--- src/rtl/dmem_arbiter_if.sv ---
// Bus bundle for dmem_arbiter: CPU data port, host/DMA port and dmem port.
// slave is the arbiter's view; master is the view of the surrounding system.
interface dmem_arbiter_if;
  logic        cpu_req;
  logic        cpu_we;
  logic [31:0] cpu_addr;
  logic [31:0] cpu_wdata;
  logic [31:0] cpu_rdata;
  logic        cpu_stall;
  logic        h_valid;
  logic        h_we;
  logic [31:0] h_addr;
  logic [31:0] h_wdata;
  logic        h_ready;
  logic        h_rvalid;
  logic [31:0] h_rdata;
  logic        mem_we;
  logic [31:0] mem_addr;
  logic [31:0] mem_wdata;
  logic [31:0] mem_rdata;

  modport slave (
    input  cpu_req, cpu_we, cpu_addr, cpu_wdata,
    input  h_valid, h_we, h_addr, h_wdata,
    input  mem_rdata,
    output cpu_rdata, cpu_stall, h_ready, h_rvalid, h_rdata,
    output mem_we, mem_addr, mem_wdata
  );

  modport master (
    output cpu_req, cpu_we, cpu_addr, cpu_wdata,
    output h_valid, h_we, h_addr, h_wdata,
    output mem_rdata,
    input  cpu_rdata, cpu_stall, h_ready, h_rvalid, h_rdata,
    input  mem_we, mem_addr, mem_wdata
  );
endinterface

--- src/rtl/dmem_arbiter.sv ---
// Single-port dmem arbiter: CPU owns memory, host uses idle cycles or a forced burst after MAX_WAIT.
// Optional DMEM_ARB_STATS_EN adds saturating stall_cycles / host_xfers counters.
module dmem_arbiter #(
  parameter int unsigned MAX_WAIT  = 8,
  parameter int unsigned BURST_LEN = 4
) (
  input  logic           clk,
  input  logic           reset,
  dmem_arbiter_if.slave  bus
`ifdef DMEM_ARB_STATS_EN
  ,
  output logic [31:0]    stall_cycles,
  output logic [31:0]    host_xfers
`endif
);

  localparam logic [7:0] WAIT_LIMIT = 8'(MAX_WAIT);
  localparam logic [3:0] BEAT_LIMIT = 4'(BURST_LEN);

  typedef enum logic {S_CPU, S_BURST} state_t;

  state_t     state, state_nxt;
  logic [7:0] wait_cnt, wait_nxt;
  logic [3:0] beat_cnt, beat_nxt;
  logic       grant_host;
  logic       forced;
  logic       xfer;

  assign grant_host = bus.h_valid &&
                      (!bus.cpu_req || state == S_BURST || wait_cnt == WAIT_LIMIT);
  assign forced     = bus.cpu_req && bus.h_valid && wait_cnt == WAIT_LIMIT;
  assign xfer       = grant_host;

  always_ff @(posedge clk) begin
    if (reset) begin
      state    <= S_CPU;
      wait_cnt <= '0;
      beat_cnt <= '0;
    end else begin
      state    <= state_nxt;
      wait_cnt <= wait_nxt;
      beat_cnt <= beat_nxt;
    end
  end

  always_comb begin
    state_nxt = state;
    beat_nxt  = beat_cnt;
    wait_nxt  = wait_cnt;
    if (!bus.h_valid || xfer)
      wait_nxt = '0;
    else if (wait_cnt != WAIT_LIMIT)
      wait_nxt = wait_cnt + 8'd1;
    case (state)
      S_CPU: begin
        // The forcing cycle is itself beat 1, so a one-beat burst never enters S_BURST.
        if (forced && BEAT_LIMIT > 4'd1) begin
          state_nxt = S_BURST;
          beat_nxt  = 4'd1;
        end
      end
      S_BURST: begin
        if (!bus.h_valid || beat_cnt + 4'd1 == BEAT_LIMIT) begin
          state_nxt = S_CPU;
          beat_nxt  = '0;
        end else begin
          beat_nxt  = beat_cnt + 4'd1;
        end
      end
      default: begin
        state_nxt = S_CPU;
        beat_nxt  = '0;
      end
    endcase
  end

  always_comb begin
    bus.h_ready   = grant_host;
    bus.cpu_stall = bus.cpu_req && grant_host;
    bus.cpu_rdata = bus.mem_rdata;
    if (grant_host) begin
      bus.mem_we    = bus.h_we;
      bus.mem_addr  = bus.h_addr;
      bus.mem_wdata = bus.h_wdata;
    end else begin
      bus.mem_we    = bus.cpu_req && bus.cpu_we;
      bus.mem_addr  = bus.cpu_addr;
      bus.mem_wdata = bus.cpu_wdata;
    end
  end

  always_ff @(posedge clk) begin
    if (reset) begin
      bus.h_rvalid <= 1'b0;
      bus.h_rdata  <= '0;
    end else begin
      bus.h_rvalid <= xfer && !bus.h_we;
      if (xfer && !bus.h_we)
        bus.h_rdata <= bus.mem_rdata;
    end
  end

`ifdef DMEM_ARB_STATS_EN
  always_ff @(posedge clk) begin
    if (reset) begin
      stall_cycles <= '0;
      host_xfers   <= '0;
    end else begin
      if (bus.cpu_stall && stall_cycles != '1)
        stall_cycles <= stall_cycles + 32'd1;
      if (xfer && host_xfers != '1)
        host_xfers <= host_xfers + 32'd1;
    end
  end
`endif

endmodule

--- src/flat_wrapper.sv ---
// flat-port wrapper written by rule: the top's interface ports become plain ports
module dmem_arbiter_flat 
#(
  parameter int unsigned MAX_WAIT  = 8,
  parameter int unsigned BURST_LEN = 4
)
  (clk, reset, bus_cpu_req, bus_cpu_we, bus_cpu_addr, bus_cpu_wdata, bus_h_valid, bus_h_we, bus_h_addr, bus_h_wdata, bus_mem_rdata, bus_cpu_rdata, bus_cpu_stall, bus_h_ready, bus_h_rvalid, bus_h_rdata, bus_mem_we, bus_mem_addr, bus_mem_wdata);
  dmem_arbiter_if bus_i ();
  input  logic clk;
  input  logic reset;
  input wire logic [$bits(bus_i.cpu_req)-1:0] bus_cpu_req;
  input wire logic [$bits(bus_i.cpu_we)-1:0] bus_cpu_we;
  input wire logic [$bits(bus_i.cpu_addr)-1:0] bus_cpu_addr;
  input wire logic [$bits(bus_i.cpu_wdata)-1:0] bus_cpu_wdata;
  input wire logic [$bits(bus_i.h_valid)-1:0] bus_h_valid;
  input wire logic [$bits(bus_i.h_we)-1:0] bus_h_we;
  input wire logic [$bits(bus_i.h_addr)-1:0] bus_h_addr;
  input wire logic [$bits(bus_i.h_wdata)-1:0] bus_h_wdata;
  input wire logic [$bits(bus_i.mem_rdata)-1:0] bus_mem_rdata;
  output wire logic [$bits(bus_i.cpu_rdata)-1:0] bus_cpu_rdata;
  output wire logic [$bits(bus_i.cpu_stall)-1:0] bus_cpu_stall;
  output wire logic [$bits(bus_i.h_ready)-1:0] bus_h_ready;
  output wire logic [$bits(bus_i.h_rvalid)-1:0] bus_h_rvalid;
  output wire logic [$bits(bus_i.h_rdata)-1:0] bus_h_rdata;
  output wire logic [$bits(bus_i.mem_we)-1:0] bus_mem_we;
  output wire logic [$bits(bus_i.mem_addr)-1:0] bus_mem_addr;
  output wire logic [$bits(bus_i.mem_wdata)-1:0] bus_mem_wdata;
  assign bus_i.cpu_req = bus_cpu_req;
  assign bus_i.cpu_we = bus_cpu_we;
  assign bus_i.cpu_addr = bus_cpu_addr;
  assign bus_i.cpu_wdata = bus_cpu_wdata;
  assign bus_i.h_valid = bus_h_valid;
  assign bus_i.h_we = bus_h_we;
  assign bus_i.h_addr = bus_h_addr;
  assign bus_i.h_wdata = bus_h_wdata;
  assign bus_i.mem_rdata = bus_mem_rdata;
  assign bus_cpu_rdata = bus_i.cpu_rdata;
  assign bus_cpu_stall = bus_i.cpu_stall;
  assign bus_h_ready = bus_i.h_ready;
  assign bus_h_rvalid = bus_i.h_rvalid;
  assign bus_h_rdata = bus_i.h_rdata;
  assign bus_mem_we = bus_i.mem_we;
  assign bus_mem_addr = bus_i.mem_addr;
  assign bus_mem_wdata = bus_i.mem_wdata;
  dmem_arbiter #(.MAX_WAIT(MAX_WAIT), .BURST_LEN(BURST_LEN)) u_core (.clk(clk), .reset(reset), .bus(bus_i));
endmodule
--- config.mk ---
export PLATFORM = asap7
export DESIGN_NAME = dmem_arbiter_flat
export DESIGN_NICKNAME = d
export VERILOG_FILES = /design/src/rtl/dmem_arbiter_if.sv /design/src/rtl/dmem_arbiter.sv /design/src/flat_wrapper.sv
export SDC_FILE = /design/constraint.sdc
export NUM_CORES = 1
export LEC_CHECK = 0
export ABC_AREA = 1
export BUFFER_PORTS_ARGS = -buffer_cell BUFx2_ASAP7_75t_R
export CORE_ASPECT_RATIO = 1.25
export CORE_MARGIN = 1
export CORE_UTILIZATION = 44
export CORNER = WC
export DETAILED_ROUTE_END_ITERATION = 6
export PLACE_DENSITY = 0.83
export SETUP_SLACK_MARGIN = 40.0
export SLEW_MARGIN = 15
export SYNTH_ARGS = -nofsm -noshare
export SYNTH_HDL_FRONTEND = slang
export SYNTH_SLANG_ARGS = --single-unit
--- constraint.sdc ---
# times in ps, capacitances in fF
create_clock -name clk -period 555 [get_ports clk]
set_input_delay 55.5 -clock clk [delete_from_list [all_inputs] [get_ports clk]]
set_output_delay 55.5 -clock clk [all_outputs]
set_load 2 [all_outputs]
**Yosys cells after proc, flatten, opt, wreduce, memory -nomap -nowiden**

Cells that the tools add are included.

- Div/mod/pow operators: 0
- Multiply operators: 0
- Order comparisons: 0
- Multiplexer cells: 9
- Bitwise operators: 1
- Eq/ne operators: 4
- Add/sub/neg operators: 2
- Reductions and logical operators: 14
- Shifts and indexed selects: 0

Operator list:

| cell | number |
|---|---|
| $mux W32 | 2 |
| $add A8 B1 Y8 const B | 1 |
| $eq A8 B4 Y1 const B | 1 |
| $mux W4 | 2 |
| $ne A8 B4 Y1 const B | 1 |
| $pmux W4 S2 | 1 |
| $logic_and A1 B1 Y1 | 6 |
| $add A4 B1 Y4 const B | 1 |
| $eq A4 B3 Y1 const B | 1 |
| $logic_or A1 B1 Y1 | 4 |
| $logic_not A1 Y1 | 3 |
| $mux W1 | 3 |
| $ne A2 B1 Y1 const B | 1 |
| $pmux W1 S2 | 1 |
| $reduce_or A2 Y1 | 1 |
| $not A1 Y1 | 1 |

- Input bits: 166
- Register bits: 46
- Memories: 0
- RAM bits: 0
- Output and inout port bits: 132
- ROM bits: 0
- Bits in latches: 0
- Word-level logic and storage cells: 35

**Depth between registers and ports, before layout**

Gate-level depths: netlist (run 1).

- Depth in word-level cells: 6
- Gate-level depth with buffers: 10
- Gate-level depth less buffers: 7

**Worst setup path after synthesis (run 1)**

No wires, ideal clock.

- Kind: reg2out
- From: reg u_core.wait_cnt[5]
- To: out bus_mem_addr[28]
- Path slack: 115.3 ps
- Stages on the path, launching flop included: 10
- Required time: 499.5 ps
- Arrival: 384.2 ps
- Buffers on the path: 2
- Cells stage by stage: DFFHQNx1 BUFx3 NAND2x1 INVx1 NAND2x1 NOR2x1 OAI21x1 BUFx2 NOR2x1 AO21x1

- Word-level cells in the longest chain between the ends: 4

RTL lines:

| what | line | source |
|---|---|---|
| start: declaration | dmem_arbiter.sv:23 | `logic [7:0] wait_cnt, wait_nxt;` |
| start signal: assignment | dmem_arbiter.sv:41 | `wait_cnt <= wait_nxt;` |
| $eq A8 B4 Y1 | dmem_arbiter.sv:30 | `(!bus.cpu_req \|\| state == S_BURST \|\| wait_cnt == WAIT_LIMIT);` |
| $logic_or A1 B1 Y1 | dmem_arbiter.sv:30 |  |
| $logic_and A1 B1 Y1 | dmem_arbiter.sv:29 | `assign grant_host = bus.h_valid &&` |
| $mux W32 | dmem_arbiter.sv:81 | `if (grant_host) begin` |
| end: declaration | flat_wrapper.sv:26 | `output wire logic [$bits(bus_i.mem_addr)-1:0] bus_mem_addr;` |

No other way between the ends.

**Worst setup path after layout (run 1)**

- From: reg u_core.wait_cnt[1]
- To: out bus_mem_wdata[27]

- Word-level cells in the longest chain between the ends: 4

RTL lines:

| what | line | source |
|---|---|---|
| $eq A8 B4 Y1 | dmem_arbiter.sv:30 |  |
| $logic_or A1 B1 Y1 | dmem_arbiter.sv:30 |  |
| $logic_and A1 B1 Y1 | dmem_arbiter.sv:29 |  |
| $mux W32 | dmem_arbiter.sv:81 |  |
| end: declaration | flat_wrapper.sv:27 | `output wire logic [$bits(bus_i.mem_wdata)-1:0] bus_mem_wdata;` |

No other way between the ends.

==> results of run 1 <==
==> flip-flops by register name, indices dropped and copies added, names as in the netlist <==
| name | count |
|---|---|
| u_core.state | 1 |
| u_core.beat_cnt | 4 |
| u_core.bus.h_rvalid | 1 |
| u_core.wait_cnt | 8 |
| u_core.bus.h_rdata | 32 |
==> worst max-delay path, cell delays in order, from the launching register on <==
cell and delay, ps:
DFFHQNx1 93, NAND2x1 37, INVx2 19, NAND2x1 22, NOR2x1 24, OAI21x1 31, BUFx6f 40, BUFx12f 28
BUFx12f 25, NOR2x2 12, AO21x1 37, BUFx3 32
==> kinds of logic after synthesis <==
kind of cell,Yosys count,share of synthesized area
AND/OR/NAND/NOR,144,0.281
buffers and inverters,182,0.186
XOR/XNOR,6,0.0176
AO/OA/AOI/OAI,143,0.270
flip-flops,46,0.245
==> report_power, final <==
part           switching, mW  total [mW]  internal [mW]  leakage (nW)
Clock                 0.0253      0.0607         0.0353          24.3
Combinational         0.0439      0.0867         0.0419           887
Sequential          0.000538      0.0800         0.0794           118
==> layout make-up <==
type                    count  area (um^2)  share of cell area
inverters                 115         5.09              0.0618
clock buffers               8         1.27              0.0154
multi-input cells         293         32.3               0.392
well taps                  90         2.62              0.0319
repair buffers            345         27.7               0.337
flip-flops and latches     46         13.4               0.163
==> cells in the mapped netlist, drive strengths merged <==
cell and n:
XOR2 5, AND2 7, AOI21 39, NAND2 17, OAI21 35, AOI211 1
AND5 1, XNOR2 1, AO21 65, INV 115, NOR2 79, DFFHQN 46
BUF 67, OR3 1, AND3 1, NOR3 1, OA21 3, NAND3 37
==> metal layers <==
metal | track usage | vias up | part of all wire
M3 | 0.245 | 441 | 0.48
M4 | 0.0592 | 145 | 0.13
M1 | - | 2137 | -
M2 | 0.230 | 2779 | 0.32
M6 | 0 | 0 | 0
M7 | 0 | - | 0
M5 | 0.0462 | 0 | 0.069
==> path summary, 6_finish.rpt <==
check	from	end	slack [ps]	cells after the start
min reg2reg	u_core.bus.h_rdata[11]$_SDFFE_PP0P_	u_core.bus.h_rdata[11]$_SDFFE_PP0P_	93	3
min	bus_mem_rdata[3]	u_core.bus.h_rdata[3]$_SDFFE_PP0P_	9	3
max reg2reg	u_core.wait_cnt[1]$_SDFFE_PP0P_	u_core.bus.h_rdata[30]$_SDFFE_PP0P_	57	11
max	u_core.wait_cnt[1]$_SDFFE_PP0P_	bus_mem_wdata[27]	14	11
==> what timing repair did <==
action,in CTS,in global routing
cloned,8,0
setup buffers,13,12
pin swaps,3,2
resized for setup,54,32
hold buffers,0,0
endpoints found under the setup margin,65,83
==> metrics.txt, run 1 <==
Max-slew headroom 0.226; RePlAce Congestion between 0.5 and 0.6; routed wl M3 867 um; Routed wire per std cell ~2.0 um; Slew Limit Fails 0; most frequent cells in the layout BUFx2, INVx1, AO21x1; Hold Vio Cnt, Final 0; n_diodes 0; die width about 12 um; post-DP HPWL between 1 and 1.5 mm; status complete, no violations; Tcrit/Tclk final 0.974; Non-Filler Instances between 800 and 900; Clock Latency Late Sink around 84 ps; DRT antenna net count 0; syn_nets 687; fmax between 1.5 and 2 GHz; first-pass GRT wire length around 2.7 mm; initial DRC count 80; Syn. warnings 1; Clock Tree Root BUFx4; Core Util, Final 0.682; Sinks on Clock Net 46; setup TNS 0 ps; CTS buffer count 5; Initial Util 0.454; vias 5502; CP arrival ~490 ps; pwr/cell area between 2000 and 3000 mW/mm^2; dpl cell area 75.3 um^2; sequential-to-total area share from yosys stat 0.245; Unique masters post-synth 20; residual DRC count 0; routed length on M2 572 um; HP Class in2reg; final WL 1.81 mm; Final WS setup roughly 14 ps; die area approximately 170 um^2; Mapped Cells roughly 520; #FFs+latches synth 46; vias in the first global route approximately 5.2k; post-place setup slack approximately 60 ps; Mapped Area between 50 and 60 um^2; nets 972; die height approximately 14 um; DR pass1 iterations 4; Final min period 541 ps; Layout fillers 607; I/O Buffers a little under 300; H-Tree Depth 2; cell area after layout 82.4 um^2; CP Launch Type flip-flop; placed insts 856; total power around 230 uW; core area approximately 120 um^2; Area growth, synth to finish 50.4%; largest net degree at the start of global routing 32; vias per cell 6.13; clock-pin slew on the worst setup and hold paths 41 ps; critical path fanouts, max 6; TritonCTS clock tree built; Leak ~1000 nW; top area cells in the synthesized netlist DFFHQNx1, NOR2x1, NAND3x1; Setup Crit Path Kind reg2out; M4 Wirelength around 240 um; share of cells above drive strength 1 0.485; CP Capture Type output port; hold_ws a little under 9 ps; max_cap viols 0; Max Clock Skew about 5.3 ps; Worst Max-Slew Pin Slew 248 ps; row cnt 45; worst vdd ir between 1 and 1.5 mV; IO Pins 298; Final setup viols 0; worst endpoint required time around 500 ps; clk buf depth 2; GRT overflow 0; most common cell after layout, fill and taps aside BUFx2; Syn Area/Cell 0.105 um^2; biggest area consumer among synthesized cells DFFHQNx1; Yosys top cell area share 0.245; RSZ-0062 raised after global routing yes; GRT Total Usage 0.119
Power figures use the tool's default switching activity.
==> run 2: changes to the inputs <==
--- a/config.mk
+++ b/config.mk
@@ -13,6 +13,7 @@
 export CORNER = WC
 export DETAILED_ROUTE_END_ITERATION = 6
 export PLACE_DENSITY = 0.83
+export RECOVER_POWER = 100
 export SETUP_SLACK_MARGIN = 40.0
 export SLEW_MARGIN = 15
 export SYNTH_ARGS = -nofsm -noshare
==> run 2 against run 1 <==
Utilization down 0.60 points. Clock power hardly changed. Die area unchanged. Flip-flop and latch count is the same. Fmax is 0.95% lower. Combinational power fell by 2%. Clock skew rose by 0.099 ps. Final area decreased by 0.88%. Clock-buffer cell count unchanged. Largest cell class unchanged. Highest routed layer unchanged.
==> metrics.txt, run 2 (synthesized netlist as in run 1, its figures left out) <==
Slew Limit Fails 0 (unchanged); max_cap viols 0 (unchanged); RePlAce Congestion 0.552 (unchanged); core area 121 um^2 (unchanged); share of cells above drive strength 1 0.485 (unchanged); pwr/cell area 2760 mW/mm^2 (+0.11%); Worst path max stage delay 93 ps (about the same); first-pass GRT wire length 2.66 mm (unchanged); most frequent cells in the layout BUFx2, INVx1, AO21x1; Sinks on Clock Net 46 (unchanged); Final min period 546 ps (+5.20 ps); Int Pwr 155 uW (-0.97%); die height 14.5 um (unchanged); initial DRC count 80 (unchanged); CP arrival 490 ps (+5 ps); worst hold stages 3 (unchanged); Worst Max-Slew Pin Slew 248 ps (+0.541 ps); Biggest register u_core.bus.h_rdata; Area growth, synth to finish 49.1%; I/O Buffers 297 (unchanged); CP cell instances NAND2x1 > INVx2 > NAND2x1 > NOR2x1 > OAI21x1 > BUFx6f > BUFx4f > NOR2x2 > AO21x1 > BUFx3; residual DRC count 0 (unchanged); n_diodes 0 (unchanged); Core Util, Final 0.676 (-0.00604); final WL 1.81 mm (+0.11%); Sw Share 0.308 (+0.00143); Clock Tree Root BUFx4; cell area after layout 81.7 um^2 (-0.88%); Tcrit/Tclk final 0.984 (+0.00936); vias 5509 (+0.13%); DRT antenna net count 0 (unchanged); routed wl M3 866 um (-0.12%); biggest regs u_core.bus.h_rdata x32, u_core.wait_cnt x8, u_core.beat_cnt x4; post-DP HPWL 1.42 mm (unchanged); CTS buffer count 5 (unchanged); critical path fanouts, max 7 (+1); Max Clock Skew 5.44 ps (+0.0991 ps); GRT Total Usage 0.119 (unchanged); Max-slew headroom 0.224 (-0.00169); Comb power frac 0.377 (-0.004); row cnt 45 (unchanged); status complete, no violations; worst r2r path cells 11 (unchanged); worst vdd ir 1.29 mV (-0.43%); GR Util M2 0.230 (unchanged); die width 12.0 um (unchanged); M4 Wirelength 241 um (+0.42%); dpl cell area 75.3 um^2 (unchanged); nets 972 (unchanged); die area 173 um^2 (unchanged); GRT overflow 0 (unchanged); hold_buf cts 0 (unchanged); Final setup viols 0 (unchanged); Clock Latency Late Sink 84 ps (about the same); most common cell after layout, fill and taps aside BUFx2; Initial Util 0.454 (unchanged); IO Pins 298 (unchanged); largest net degree at the start of global routing 32 (unchanged); Hold Vio Cnt, Final 0 (unchanged); Routed wire per std cell 2.02 um (+0.11%); vias in the first global route 5222 (unchanged); CP Launch Type flip-flop; routed length on M2 576 um (+0.70%); worst endpoint required time 500 ps (about the same); HP Class in2reg; GR Util M3 0.245 (unchanged); Psw 69.5 uW (-0.32%); Leak 1010 nW (-2.2%); TritonCTS clock tree built; vias per cell 6.14 (+0.13%); fmax 1.83 GHz (-0.95%); Seq pwr share 0.355 (+0.003); flop-to-flop setup slack 18 ps (-40 ps); clock-pin slew on the worst setup and hold paths 40 ps (about the same); clk buf depth 2 (unchanged); busiest grt layer M3; H-Tree Depth 2 (unchanged); max FFs per register 32 (unchanged); cell with the largest stage delay on the worst path DFFHQNx1; most used cell, CP NAND2x1; GR M4 Demand/Resource 0.0592 (unchanged); clock group share of total power 0.269 (+0.002); CP Capture Type output port; DR pass1 iterations 4 (unchanged); Setup Crit Path Kind reg2out; RSZ-0062 raised after global routing yes
run 2: through the flow:
step | TNS [ps] | power, mW | setup WS [ps] | hold slack, ps | instances
after floorplan | 0 | 0.128 | 115 | 70.0 | 521
after global placement | 0 | 0.160 | 70.7 | 92.6 | 856
after global routing | -3.64 | 0.232 | -1.97 | 3.02 | 897
after detailed placement | 0 | 0.161 | 60.0 | 93.6 | 856
after CTS | 0 | 0.225 | 11.9 | 6.91 | 885
final | 0 | 0.226 | 9.14 | 8.80 | 897
run 2: cell type report:
type / instances / area (um^2)
Clock buffer: 8 / 1.27
Fill cell: 624 / 39.1
Inverter: 115 / 5.09
Multi-Input combinational cell: 293 / 32.3
Sequential cell: 46 / 13.4
Tap cell: 90 / 2.62
Timing Repair Buffer: 345 / 27.0
run 2: timing repair:
action / 4_1_cts / 5_1_grt
cloned: 8 / 0
gates resized for setup: 54 / 32
setup buffers: 13 / 12
endpoints found under the setup margin: 65 / 83
pin swaps: 3 / 2
run 2: layer usage:
metal,share of wire,vias up
M1,-,2137
M2,0.32,2782
M3,0.48,443
M4,0.13,147
M5,0.069,0
M6,0,0
M7,0,-
run 2: worst paths after layout:
check	end	startpoint
setup / recovery	bus_mem_wdata[10]	u_core.wait_cnt[1]$_SDFFE_PP0P_
hold / removal	u_core.bus.h_rdata[3]$_SDFFE_PP0P_	bus_mem_rdata[3]
setup reg to reg	u_core.bus.h_rdata[30]$_SDFFE_PP0P_	u_core.wait_cnt[1]$_SDFFE_PP0P_
hold reg to reg	u_core.bus.h_rdata[11]$_SDFFE_PP0P_	u_core.bus.h_rdata[11]$_SDFFE_PP0P_
run 2: worst max-delay path, delay by kind of cell, from the launching register on:
| kind | cells | cell delay (ps) |
|---|---|---|
| and+or+nand+nor | 4 | 104 |
| AOI/OAI and AO/OA | 2 | 67 |
| buffers and inverters | 4 | 139 |
| DFF | 1 | 93 |
run 2: power groups by stage:
stage	registers, mW	logic (mW)	clock network (mW)
global placement	0.0833	0.0764	0
global route	0.0800	0.0882	0.0637
CTS	0.0800	0.0838	0.0614
detailed placement	0.0834	0.0773	0
finish	0.0800	0.0850	0.0607
floorplan	0.0833	0.0449	0
